[config.mk]
export PLATFORM = ihp-sg13g2
export DESIGN_NAME = sdram_init
export DESIGN_NICKNAME = d
export VERILOG_FILES = /design/src/rtl/sdram_init.sv
export SDC_FILE = /design/constraint.sdc
export NUM_CORES = 1
export LEC_CHECK = 0
export BUFFER_PORTS_ARGS = -buffer_cell sg13g2_buf_2
export CELL_PAD_IN_SITES_DETAIL_PLACEMENT = 1
export CELL_PAD_IN_SITES_GLOBAL_PLACEMENT = 1
export CORE_MARGIN = 22
export CORE_UTILIZATION = 44
export CTS_CLUSTER_SIZE = 4
export DETAILED_ROUTE_END_ITERATION = 12
export GPL_TIMING_DRIVEN = 0
export PLACE_DENSITY_LB_ADDON = 0.12
export SLEW_MARGIN = 10
export SYNTH_ARGS = -nofsm -noshare
export SYNTH_HDL_FRONTEND = slang
export SYNTH_SLANG_ARGS = --single-unit
export TNS_END_PERCENT = 20
[constraint.sdc]
create_clock -name Clk -period 2.3 [get_ports Clk]
set_clock_uncertainty 0.15 [all_clocks]
set_input_delay 0 -clock Clk [delete_from_list [all_inputs] [get_ports Clk]]
set_output_delay 0 -clock Clk [all_outputs]
set_load 0.005 [all_outputs]
[src/rtl/sdram_init.sv]
// SDRAM power-up initialization sequencer.
//
// After reset release a 16-bit cycle counter runs from zero. A small FSM
// steps through the JEDEC power-up sequence:
//   wait -> PRECHARGE ALL -> tRP -> AUTO REFRESH -> tRC -> AUTO REFRESH
//   -> tRC -> LOAD MODE REGISTER -> tMRD -> done.
// Each step is triggered by comparing the counter against a fixed
// milestone, so the position of every command is known at elaboration time.
//
// Milestones (in init_cnt values):
//   P  = INIT_WAIT       PRECHARGE ALL  (Saddr[10] = 1)
//   R1 = P  + TRP        first AUTO REFRESH
//   R2 = R1 + TRC        second AUTO REFRESH
//   M  = R2 + TRC        LOAD MODE REGISTER  (Saddr = MODE_REG)
//   D  = M  + TMRD       Init_done rises, init_cnt freezes
//
// The state register advances on the same edge that moves the counter
// onto a milestone. Command, Saddr and Init_done are therefore pure
// decodes of the registered state and only change on a rising clock edge.
//
// Parameter constraints: INIT_WAIT, TRP, TRC and TMRD must each be at
// least 1, ASIZE at least 11 so that Saddr[10] exists, and D must not
// exceed 65535 because the counter is 16 bits wide and never wraps.

module sdram_init #(
  parameter int               ASIZE     = 12,
  parameter int               INIT_WAIT = 20000,
  parameter int               TRP       = 2,
  parameter int               TRC       = 7,
  parameter int               TMRD      = 2,
  parameter logic [ASIZE-1:0] MODE_REG  = 12'b00_0_00_011_0_010
) (
  input  logic             Clk,
  input  logic             Rst_n,
  output logic [3:0]       Command,
  output logic [ASIZE-1:0] Saddr,
  output logic             Init_done,
  output logic [15:0]      init_cnt
);

  // Command encodings {Cs_n, Ras_n, Cas_n, We_n}.
  localparam logic [3:0] CMD_NOP          = 4'b0111;
  localparam logic [3:0] CMD_PRECHARGE    = 4'b0010;
  localparam logic [3:0] CMD_AUTO_REFRESH = 4'b0001;
  localparam logic [3:0] CMD_LOAD_MODE    = 4'b0000;

  // Sequencer states.
  localparam logic [3:0] ST_WAIT   = 4'd0;
  localparam logic [3:0] ST_PRE    = 4'd1;
  localparam logic [3:0] ST_TRP_W  = 4'd2;
  localparam logic [3:0] ST_REF1   = 4'd3;
  localparam logic [3:0] ST_TRC1_W = 4'd4;
  localparam logic [3:0] ST_REF2   = 4'd5;
  localparam logic [3:0] ST_TRC2_W = 4'd6;
  localparam logic [3:0] ST_MRS    = 4'd7;
  localparam logic [3:0] ST_TMRD_W = 4'd8;
  localparam logic [3:0] ST_DONE   = 4'd9;

  // Milestones, computed as integers and then narrowed to counter width.
  localparam int MS_P  = INIT_WAIT;
  localparam int MS_R1 = MS_P  + TRP;
  localparam int MS_R2 = MS_R1 + TRC;
  localparam int MS_M  = MS_R2 + TRC;
  localparam int MS_D  = MS_M  + TMRD;

  localparam logic [15:0] CNT_P  = 16'(MS_P);
  localparam logic [15:0] CNT_R1 = 16'(MS_R1);
  localparam logic [15:0] CNT_R2 = 16'(MS_R2);
  localparam logic [15:0] CNT_M  = 16'(MS_M);
  localparam logic [15:0] CNT_D  = 16'(MS_D);

  logic [3:0]  state;
  logic [3:0]  state_next;
  logic [15:0] cnt_inc;

  assign cnt_inc = init_cnt + 16'd1;

  // Next-state logic: each transition fires when the counter is about to
  // land on the milestone of the target state. Spacing states are skipped
  // when the corresponding spacing is a single clock.
  always_comb begin
    // NOTE: every variable written here gets a default first, so no path
    // leaves it unassigned and no latch is inferred.
    state_next = state;
    case (state)
      ST_WAIT:   if (cnt_inc == CNT_P)  state_next = ST_PRE;
      ST_PRE:    state_next = (cnt_inc == CNT_R1) ? ST_REF1 : ST_TRP_W;
      ST_TRP_W:  if (cnt_inc == CNT_R1) state_next = ST_REF1;
      ST_REF1:   state_next = (cnt_inc == CNT_R2) ? ST_REF2 : ST_TRC1_W;
      ST_TRC1_W: if (cnt_inc == CNT_R2) state_next = ST_REF2;
      ST_REF2:   state_next = (cnt_inc == CNT_M)  ? ST_MRS  : ST_TRC2_W;
      ST_TRC2_W: if (cnt_inc == CNT_M)  state_next = ST_MRS;
      ST_MRS:    state_next = (cnt_inc == CNT_D)  ? ST_DONE : ST_TMRD_W;
      ST_TMRD_W: if (cnt_inc == CNT_D)  state_next = ST_DONE;
      ST_DONE:   state_next = ST_DONE;
      default:   state_next = ST_WAIT;
    endcase
  end

  // State and counter registers with synchronous active-low reset; the
  // counter freezes once the sequence reaches DONE.
  always_ff @(posedge Clk) begin
    // NOTE: sequential state uses non-blocking assignments so every
    // register samples pre-edge values and simulation matches hardware.
    if (!Rst_n) begin
      state    <= ST_WAIT;
      init_cnt <= 16'd0;
    end else begin
      state <= state_next;
      if (state != ST_DONE) begin
        init_cnt <= cnt_inc;
      end
    end
  end

  // Output decode of the registered state: one command cycle per
  // command state, NOP with a zero address bus everywhere else.
  always_comb begin
    Command   = CMD_NOP;
    Saddr     = '0;
    Init_done = 1'b0;
    case (state)
      ST_PRE: begin
        Command   = CMD_PRECHARGE;
        Saddr[10] = 1'b1;
      end
      ST_REF1, ST_REF2: begin
        Command = CMD_AUTO_REFRESH;
      end
      ST_MRS: begin
        Command = CMD_LOAD_MODE;
        Saddr   = MODE_REG;
      end
      ST_DONE: begin
        Init_done = 1'b1;
      end
      default: begin
        Command = CMD_NOP;
      end
    endcase
  end

endmodule

After elaboration in Yosys (flattened, before gate mapping)

Index checks and enable logic that the tools add are counted.
Widths: inputs -> output; s select.

$add $sub $neg: 1
Equality and inequality tests: 20
Muxes and demuxes: 14
Reduce and logical (&&, ||, !) cells: 3

Operator list:

| cell                  | count |
|---|---|
| $eq 16x15->1 const B  | 5 |
| $pmux 4 s10           | 1 |
| $mux 4                | 5 |
| $add 16x1->16 const B | 1 |
| $eq 4x3->1 const B    | 4 |
| $ne 2x2->1 const B    | 5 |
| $pmux 3 s3            | 1 |
| $eq 4x2->1 const B    | 2 |
| $eq 4x4->1 const B    | 2 |
| $mux 1                | 6 |
| $mux 6                | 1 |
| $reduce_and 5->1      | 1 |
| $eq 4x1->1 const B    | 1 |
| $logic_not 4->1       | 1 |
| $ne 4x4->1 const B    | 1 |
| $reduce_or 2->1       | 1 |

Flip-flop bits (word level): 20
Input port bits: 2
Output and inout bits: 33
Logic and storage cells: 40

Logic depth before layout (Yosys ltp)

Gate-level depths: netlist (run 1).

Depth in word-level cells: 4
Depth in mapped cells: 7
Depth with buffers taken out: 7

Worst setup path before layout (run 1)

No wires, ideal clock.

Path kind: register to register
Start point: register init_cnt[0]
End point: register init_cnt[14]
Arrival time: 1.231 ns
Data required time: 2.033 ns
Path slack: 0.802 ns
Stages on the path, launching flop included: 7
Clock period less this slack: 1.498 ns
Cells stage by stage: dfrbpq_1 nand4_1 a21o_1 nor4_1 nand4_1 xnor2_1 and2_1

Longest elaborated chain between the ends: 1

Ends and longest elaborated chain:

| item                   | RTL line | RTL |
|---|---|---|
| start, declared        | 38       | `output logic [15:0] init_cnt` |
| start signal, assigned | 111      | `init_cnt <= cnt_inc;` |
| $add 16x1->16          | 76       | `assign cnt_inc = init_cnt + 16'd1;` |

No other way between the ends.
A chain may end at the register's enable or synchronous reset.

Worst setup path in the final report (run 1)

Start point: register state[2]
End point: register init_cnt[15]

Longest elaborated chain between the ends: 1

Ends and longest elaborated chain:

| item                   | RTL line | RTL |
|---|---|---|
| start, declared        | 72       | `logic [3:0] state;` |
| start signal, assigned | 109      | `state <= state_next;` |
| $ne 4x4->1             | 110      | `if (state != ST_DONE) begin` |

No other way between the ends.

==> metrics, run 1 <==
outcome complete, no violations; final estimated routing congestion in global placement 0.5334; Final Cycle Share 78.32%; worst flop-to-flop path startpoint state[2]; Hold Vio Cnt, Final 0; fraction of power consumed by combinational cells 9.4%; initial DRC count 76; overall routing resource usage 5.356%; DIE HEIGHT 116.2 microns; NetSw 122.4 uW; effective utilization at floorplan 46.85%; worst min path class input port to flop; clock latency of the later-clocked register in the worst-skew pair 0.19 ns; clock-pin transition on the worst setup and hold timing paths 0.04 ns; relative slew slack 87.03%; kind of critical path flop to flop; cell taking the most area after synthesis sg13g2_dfrbpq_1; arrival time at the worst endpoint 1.73 ns; worst r2r path cells 9; tap cells 0; worst-path fanout max 8; most prevalent standard cell on the critical path sg13g2_buf_1; pins over their fanout limit 0; number of detailed-route iterations in the first pass 4; setup TNS 0 ns; areal power density over the cells 251.7 nW/um^2; Fmax achieved 555.2 MHz; Hold Path Origin Rst_n; post-layout power 713.5 uW; number of standard-cell rows in the floorplan 18; total overflow reported by the global router 0; Most used DFF post-synth sg13g2_dfrbpq_1; sequential element share of the synthesized area 42.69%; kind of capture point of the worst setup path flop; leading cell types in the layout, fill and taps excluded sg13g2_buf_2 (25), sg13g2_dfrbpq_1 (20), sg13g2_tiehi (20), sg13g2_buf_1 (19), sg13g2_and2_1 (15); final net count 222; part of the total power dissipated in the clock network 22.3%; proportion of layout cells with a drive suffix above 1 14.68%; Area contributors post-synth sg13g2_dfrbpq_1 (43%), sg13g2_xnor2_1 (6.3%), sg13g2_and2_1 (5.9%), sg13g2_xor2_1 (5.1%), sg13g2_buf_1 (4.4%); slew at the pin closest to its max-slew limit 0.3253 ns; area share of the largest cell type after synthesis 42.69%; first-pass GRT wire length 8042 microns; average wire length per cell after detail routing 22.68 microns; maximum clock path buffer count 2; synth unique cells 26; number of buffers created by CTS 5; dpl hpwl 4041 microns; endpoint required time on the critical path 2.22 ns; internal power of the cells 591.0 uW; fin. max-slew vios 0; per-instance average area after synthesis 14.71 sq um; number of gates resized after cts 0; Total Die Area 13,510 sq um; number of register bits inferred by synthesis 20; hold path depth 3; area used by sequential logic in the layout 979.8 sq um; cell area after synthesis 2295 sq um; number of instances in the synthesized netlist 156; worst supply voltage drop on vdd 1.330 mV; number of nets with antenna violations after detailed routing 0; TritonCTS clock tree done; number of global-route vias before repair 1,238; clock root buffer sg13g2_buf_4; Core Region 4899 sq um; Multi-input gate area 1158 sq um; sw frac 17.15%; Yosys Warn Count 1; category of the worst setup path launch point flop; setup repair after global routing missed its margin false; ANT cells 0; count of H-tree levels built during CTS 2; number of buffers added on ports 24; post-DR vias/cell 5.197; max-capacitance violation count 0; Leakage Power 117.1 nW; pin count of the biggest net entering global routing 9; most common cell after layout, fill and taps aside sg13g2_buf_2; number of antenna violations at the first check in global routing 0; portion of total power attributed to sequential cells 68.4%; Residual DRC 0; top-level I/O count 35; critical path's largest stage delay 0.25 ns; P&R area growth vs syn 23.48%; cell breakdown of the critical path buf_1 -> buf_1 -> nor2_1 -> buf_1 -> a21o_1 -> nor4_2 -> nand4_1 -> xnor2_1 -> and2_1; final routed wirelength across all metal layers 4944 microns; post-layout min period 1.801 ns; clock net sink count 20; Worst setup startpoint state[2]; via count 1,133; width of the die 116.2 microns; slowest stage cell on the critical path sg13g2_nor4_2; setup violators final 0; fill cell total of the finished layout 364
-- worst paths after layout --
kind         slack, ns           end
min reg2reg       0.24  init_cnt[15]
max               0.50  init_cnt[15]
min               0.24  init_cnt[11]
max reg2reg       0.50  init_cnt[15]
-- metal layers --
layer   GRT usage (%)  up-vias  routed length, microns
Metal3          8.379       19                    2144
Metal1              -      622                       -
Metal5              0        -                       0
Metal4              0        0                      76
Metal2          13.72      492                    2722
-- per-stage QoR --
step                      cell area, sq um  std cells  utilization (%)  setup slack, ns  hold WS, ns
after floorplan                       2491        183                -           0.8023      0.02419
after global placement                2709        207            55.30           0.5800       0.1176
after detailed placement              2745        212            56.04           0.5268      0.06244
after CTS                             2834        218            57.85           0.5041       0.2307
after global routing                  2834        218            57.85           0.3618       0.2341
final                                 2834        218            57.85           0.4987       0.2353
-- power groups by stage --
stage	clock network [mW]	registers, mW	logic (mW)
finish	0.159	0.488	0.0668
global route	0.180	0.488	0.0750
CTS	0.164	0.488	0.0654
detailed placement	0	0.494	0.0641
global placement	0	0.493	0.0594
floorplan	0	0.492	0.0449
-- registers in the layout, indices dropped and copies added (netlist names) --
| name | count |
|---|---|
| init_cnt | 16 |
| state | 4 |
-- critical path: cells and delay by family (launching register included) --
kind | cells | cell delay (ns)
xor gates and xnor gates | 1 | 0.11
buffers and inverters | 3 | 0.42
and+or+nand+nor | 4 | 0.62
AOI/OAI and AO/OA | 1 | 0.21
DFF | 1 | 0.17
-- cell usage after synthesis, types with 2 or more instances --
| master | instances |
|---|---|
| sg13g2_nand3_1 | 7 |
| sg13g2_nand2_1 | 10 |
| sg13g2_mux2_1 | 2 |
| sg13g2_nand4_1 | 5 |
| sg13g2_nand2b_1 | 5 |
| sg13g2_dfrbpq_1 | 20 |
| sg13g2_or2_1 | 2 |
| sg13g2_inv_1 | 6 |
| sg13g2_nor3_1 | 4 |
| sg13g2_nor4_1 | 8 |
| sg13g2_and2_1 | 15 |
| sg13g2_a221oi_1 | 2 |
| sg13g2_nor2b_1 | 11 |
| sg13g2_xnor2_1 | 10 |
| sg13g2_buf_1 | 14 |
| sg13g2_o21ai_1 | 7 |
| sg13g2_nor2_1 | 11 |
| sg13g2_xor2_1 | 8 |
| sg13g2_a21oi_1 | 2 |
-- cell families (layout without fill, tap and decap cells) --
group           after synthesis  after routing  share of synthesized area [%]
flops                        20             20                          42.69
simple gates                 80             80                          31.62
other cells                   2             29                         0.6324
compound gates               13             13                          5.848
buf+inv                      21             56                          6.245
xor+xnor                     18             18                          11.38
mux                           2              2                          1.581
-- cell type report --
class	count	share of cell area (%)
clock buffer	5	2.561
timing repair buffer	30	9.539
multi-input combinational	113	40.85
sequential	20	34.57
tie	29	7.426
buffer	15	3.905
inverter	6	1.152
-- timing repair --
| action | in CTS | in global routing |
|---|---|---|
| hold buffers | 1 | 0 |
| setup buffers | 0 | 0 |
| endpoints found under the hold margin | 2 | 0 |
Power figures use the tool's default switching activity.
==> inputs of run 2 (changes only) <==
Settings changed: CORE_UTILIZATION 44 to 41.
Clock period 2.3 ns to 1.7 ns, I/O delays scaled along.
==> metrics, run 2 (synthesis results as in run 1) <==
Residual DRC 0 (unchanged); clock net sink count 20 (unchanged); clock-pin transition on the worst setup and hold timing paths 0.04 ns (about the same); count of H-tree levels built during CTS 2 (unchanged); Metal4 layer wire length in the routed design 95 microns (+25%); initial DRC count 60 (-21%); areal power density over the cells 332.1 nW/um^2 (+32%); Metal2 Wirelength 2854 microns (+4.8%); Total Die Area 14,120 sq um (+4.5%); worst-path fanout max 8 (unchanged); number of antenna violations at the first check in global routing 0 (unchanged); outcome complete, no violations; post-layout power 963.0 uW (+35%); highest metal layer with signal wires Metal4; relative slew slack 91.90% (+4.9 points); proportion of layout cells with a drive suffix above 1 17.41% (+2.7 points); max-capacitance violation count 0 (unchanged); overall routing resource usage 5.088% (-0.27 points); Util after Layout 54.26% (-3.6 points); most prevalent standard cell on the critical path sg13g2_buf_2; most common cell after layout, fill and taps aside sg13g2_buf_2; pins over their fanout limit 0 (unchanged); top-level I/O count 35 (unchanged); DIE HEIGHT 118.8 microns (+2.2%); family with the most delay on the worst path simple AND/OR/NAND/NOR gates; cell total after placement 212 (unchanged); buffer and inverter count on the worst path 3 (unchanged); length of routed Metal3 wiring 2056 microns (-4.1%); kind of critical path flop to flop; final net count 228 (+2.7%); maximum clock path buffer count 2 (unchanged); internal reg-to-reg setup slack 0.12 ns (-0.38 ns); Multi-input gate area 1170 sq um (+1.1%); fill cell total of the finished layout 405 (+11%); worst hold slack 0.2161 ns (-0.01925 ns); average wire length per cell after detail routing 22.35 microns (-1.5%); arrival time at the worst endpoint 1.50 ns (-0.23 ns); setup violators final 0 (unchanged); P&R area growth vs syn 26.32%; number of global-route vias before repair 1,283 (+3.6%); setup repair after global routing missed its margin false; total overflow reported by the global router 0 (unchanged); number of detailed-route iterations in the first pass 4 (unchanged); via count 1,154 (+1.9%); area used by sequential logic in the layout 979.8 sq um (unchanged); leading cell types in the layout, fill and taps excluded sg13g2_buf_2 (30), sg13g2_buf_1 (20), sg13g2_dfrbpq_1 (20), sg13g2_tiehi (20), sg13g2_and2_1 (15); category of the worst setup path launch point flop; TritonCTS clock tree done; clock latency of the later-clocked register in the worst-skew pair 0.19 ns (about the same); endpoint required time on the critical path 1.62 ns (-0.60 ns); number of nets with antenna violations after detailed routing 0 (unchanged); clock root buffer sg13g2_buf_4; post-layout min period 1.578 ns (-0.2237 ns); Fmax achieved 633.9 MHz (+14%); Crit path depth 9 (unchanged); worst min path class flop to flop; fin. max-slew vios 0 (unchanged); tap cells 0 (unchanged); number of buffers added on ports 24 (unchanged); dpl hpwl 3968 microns (-1.8%); number of buffers created by CTS 5 (unchanged); setup TNS 0 ns (unchanged); register bank with the most flops init_cnt; Final Cycle Share 92.80% (+14 points); number of standard-cell rows in the floorplan 19 (+1); pin count of the biggest net entering global routing 9 (unchanged); hold path depth 2 (-1); Finished Layout Cells 224 (+2.8%); critical path's largest stage delay 0.20 ns (-0.05 ns); Core Region 5343 sq um (+9.1%); final routed wirelength across all metal layers 5006 microns (+1.3%); registers with the most flip-flops init_cnt x16, state x4; worst r2r path cells 9 (unchanged); effective utilization at floorplan 42.95% (-3.9 points); cell breakdown of the critical path buf_2 -> buf_2 -> nor2_1 -> buf_2 -> a21o_2 -> nor4_2 -> nand4_1 -> xnor2_1 -> and2_1; Leakage Power 139.2 nW (+19%); final estimated routing congestion in global placement 0.4961 (-7.0%); worst supply voltage drop on vdd 1.470 mV (+11%); max reg flops 16 (unchanged); width of the die 118.8 microns (+2.2%); ANT cells 0 (unchanged); slew at the pin closest to its max-slew limit 0.2032 ns (-0.1221 ns); Hold Vio Cnt, Final 0 (unchanged); post-DR vias/cell 5.152 (-0.87%); first-pass GRT wire length 8056 microns (+0.17%); kind of capture point of the worst setup path flop; slowest stage cell on the critical path sg13g2_nor4_2
[run 2: changes by cell type in the layout (fill, tap and decap cells not counted), sizes merged]
cell	previous run	this run
buf	49	55
[run 2: cell type report]
cell class / count / area share, %
Tie cell: 29 / 7.259
Inverter: 6 / 1.126
Timing Repair Buffer: 36 / 11.14
Multi-Input combinational cell: 113 / 40.36
Sequential cell: 20 / 33.79
Clock buffer: 5 / 2.503
Buffer: 15 / 3.817
[run 2: per-stage QoR]
| stage | worst slack [ns] | cell area, sq um |
|---|---|---|
| after detailed placement | -0.09620 | 2745 |
| after CTS | -0.01668 | 2863 |
| after global placement | -0.02834 | 2709 |
| after floorplan | 0.2023 | 2491 |
| after global routing | 0.02924 | 2899 |
| final | 0.1224 | 2899 |
[run 2: tightest hold or removal path, cell delays in order, from the launching register on]
cell and delay, ns:
sg13g2_dfrbpq_1 0.20, sg13g2_xnor2_1 0.07, sg13g2_and2_1 0.07
[run 2: path summary, 6_finish.rpt]
check,from,end
worst max-delay path,state[1],init_cnt[14]
worst max register to register,state[1],init_cnt[14]
worst min register to register,init_cnt[15],init_cnt[15]
worst min-delay path,init_cnt[15],init_cnt[15]
[run 2: power by group]
part	total (mW)	internal, mW	switching (mW)
registers	0.660	0.650	0.00955
clock network	0.210	0.108	0.102
logic	0.0930	0.0426	0.0504
[run 2: layer usage]
layer | vias up | track usage [%]
Metal1 | 633 | -
Metal5 | - | 0
Metal3 | 18 | 7.516
Metal4 | 0 | 0
Metal2 | 503 | 13.63
[run 2: timing repair]
action                                 in CTS  in global routing
hold buffers                                1                  0
gates resized for setup                     2                  3
setup endpoints to repair                   3                 11
pin swaps                                   1                  3
endpoints found under the hold margin       2                  0
cloned                                      0                  0
setup buffers                               2                  4
==> inputs of run 3 (changes only) <==
Settings changed: GPL_TIMING_DRIVEN 0 to not set, SLEW_MARGIN 10 to 20.
==> metrics, run 3 (synthesis results as in run 1) <==
TritonCTS clock tree done; r2r endpoint init_cnt[15]; final estimated routing congestion in global placement 0.4994 (+0.67%); dpl hpwl 3959 microns (-0.24%); clock latency of the later-clocked register in the worst-skew pair 0.19 ns (about the same); Fmax achieved 654.1 MHz (+3.2%); max-capacitance violation count 0 (unchanged); Residual DRC 0 (unchanged); Total Die Area 14,120 sq um (unchanged); worst supply voltage drop on vdd 2.235 mV (+52%); setup ws final 0.1712 ns (+0.04880 ns); final net count 209 (-8.3%); Metal4 layer wire length in the routed design 46 microns (-52%); setup repair after global routing missed its margin false; clock net sink count 20 (unchanged); overall routing resource usage 4.906% (-0.18 points); top-level I/O count 35 (unchanged); post-DR vias/cell 5.478 (+6.3%); kind of capture point of the worst setup path flop; pin count of the biggest net entering global routing 9 (unchanged); Post-DP Area 2651 sq um (-3.4%); registers with the most flip-flops init_cnt x16, state x4; worst flop-to-flop path startpoint init_cnt[0]; total overflow reported by the global router 0 (unchanged); number of buffers added on ports 25 (+4.2%); fill cell total of the finished layout 407 (+0.49%); count of H-tree levels built during CTS 2 (unchanged); Metal2 Wirelength 2705 microns (-5.2%); average wire length per cell after detail routing 23.20 microns (+3.8%); number of global-route vias before repair 1,200 (-6.5%); outcome complete, no violations; Hold Path Origin Rst_n; number of buffers created by CTS 5 (unchanged); P&R area growth vs syn 19.37%; clock-pin transition on the worst setup and hold timing paths 0.04 ns (about the same); post-CTS repair timing setup buffer count 0 (-2); tap cells 0 (unchanged); area used by sequential logic in the layout 979.8 sq um (unchanged); first-pass GRT wire length 7682 microns (-4.6%); clock root buffer sg13g2_buf_4; effective utilization at floorplan 42.95% (unchanged); ANT cells 0 (unchanged); minimum setup slack after placement 0.1913 ns (+0.2875 ns); Design Area, Final 2740 sq um (-5.5%); DIE HEIGHT 118.8 microns (unchanged); number of gates resized after cts 0 (-2); leading cell types in the layout, fill and taps excluded sg13g2_buf_2 (25), sg13g2_dfrbpq_1 (20), sg13g2_tiehi (20), sg13g2_and2_1 (15); max reg flops 16 (unchanged); slew at the pin closest to its max-slew limit 0.2238 ns (+0.02064 ns); pins over their fanout limit 0 (unchanged); setup TNS 0 ns (unchanged); hold path depth 3 (+1); number of standard-cell rows in the floorplan 19 (unchanged); Multi-input gate area 1158 sq um (-1.1%); endpoint required time on the critical path 1.62 ns (about the same); via count 1,123 (-2.7%); Leakage Power 148.8 nW (+6.9%); highest metal layer with signal wires Metal4; category of the worst setup path launch point flop; relative slew slack 91.07% (-0.82 points); final routed wirelength across all metal layers 4757 microns (-5.0%); areal power density over the cells 347.9 nW/um^2 (+4.8%); initial DRC count 114 (+90%); worst r2r path cells 6 (-3); worst-path fanout max 8 (unchanged); endpoint with the worst hold slack init_cnt[14]; kind of critical path flop to flop; worst hold slack 0.2114 ns (-0.004680 ns); most common cell after layout, fill and taps aside sg13g2_buf_2; worst min path class input port to flop; setup violators final 0 (unchanged); Core Region 5343 sq um (unchanged); post-layout min period 1.529 ns (-0.04880 ns); maximum clock path buffer count 2 (unchanged); number of nets with antenna violations after detailed routing 0 (unchanged); proportion of layout cells with a drive suffix above 1 15.61% (-1.8 points); number of antenna violations at the first check in global routing 0 (unchanged); width of the die 118.8 microns (unchanged); fin. max-slew vios 0 (unchanged); Final Cycle Share 89.93% (-2.9 points); arrival time at the worst endpoint 1.45 ns (-0.05 ns); number of detailed-route iterations in the first pass 4 (unchanged); Hold Vio Cnt, Final 0 (unchanged); internal reg-to-reg setup slack 0.17 ns (+0.05 ns); length of routed Metal3 wiring 2005 microns (-2.5%); register bank with the most flops init_cnt
==> run 3: layout make-up <==
cell class | instances | share of cell area, %
Multi-Input combinational cell | 113 | 42.25
Sequential cell | 20 | 35.76
Clock buffer | 5 | 2.649
Timing Repair Buffer | 32 | 10.46
Inverter | 6 | 1.192
Tie cell | 29 | 7.682
==> run 3: metrics by stage <==
| step | instances | util (%) | power [mW] |
|---|---|---|---|
| floorplan | 183 | - | 0.7260 |
| global placement | 199 | 49.61 | 0.7453 |
| detailed placement | 199 | 49.61 | 0.7480 |
| CTS | 205 | 51.27 | 0.9608 |
| global route | 205 | 51.27 | 0.9863 |
| finish | 205 | 51.27 | 0.9532 |
==> run 3: critical path, stage by stage (launching register included) <==
cell	delay (ns)
sg13g2_dfrbpq_1	0.27
sg13g2_nand4_1	0.15
sg13g2_a21o_1	0.21
sg13g2_nor4_2	0.23
sg13g2_nand4_1	0.19
sg13g2_xnor2_1	0.11
sg13g2_and2_1	0.10
==> run 3: worst max path at each step <==
stage,startpoint,endpoint,slack (ns),cells after the start
CTS,init_cnt[0],init_cnt[15],0.17,6
global route,init_cnt[0],init_cnt[15],0.008,6
floorplan,init_cnt[0],init_cnt[14],0.20,6
detailed placement,init_cnt[0],init_cnt[15],0.19,6
finish,init_cnt[0],init_cnt[15],0.17,6
global placement,init_cnt[0],init_cnt[14],0.26,6
==> run 3: power breakdown <==
part | switching [mW] | internal (mW) | total [mW]
sequential | 0.0123 | 0.650 | 0.663
combinational | 0.0444 | 0.0366 | 0.0810
clock | 0.101 | 0.108 | 0.209
==> run 3: timing repair <==
item | in CTS | in global routing
endpoints found under the hold margin | 4 | 0
hold buffers | 1 | 0
setup endpoints to repair | 0 | 0
==> run 3: per-layer routing <==
| layer | up-vias | global-route usage (%) |
|---|---|---|
| Metal5 | - | 0 |
| Metal4 | 0 | 0 |
| Metal3 | 17 | 7.261 |
| Metal2 | 510 | 13.12 |
| Metal1 | 596 | - |
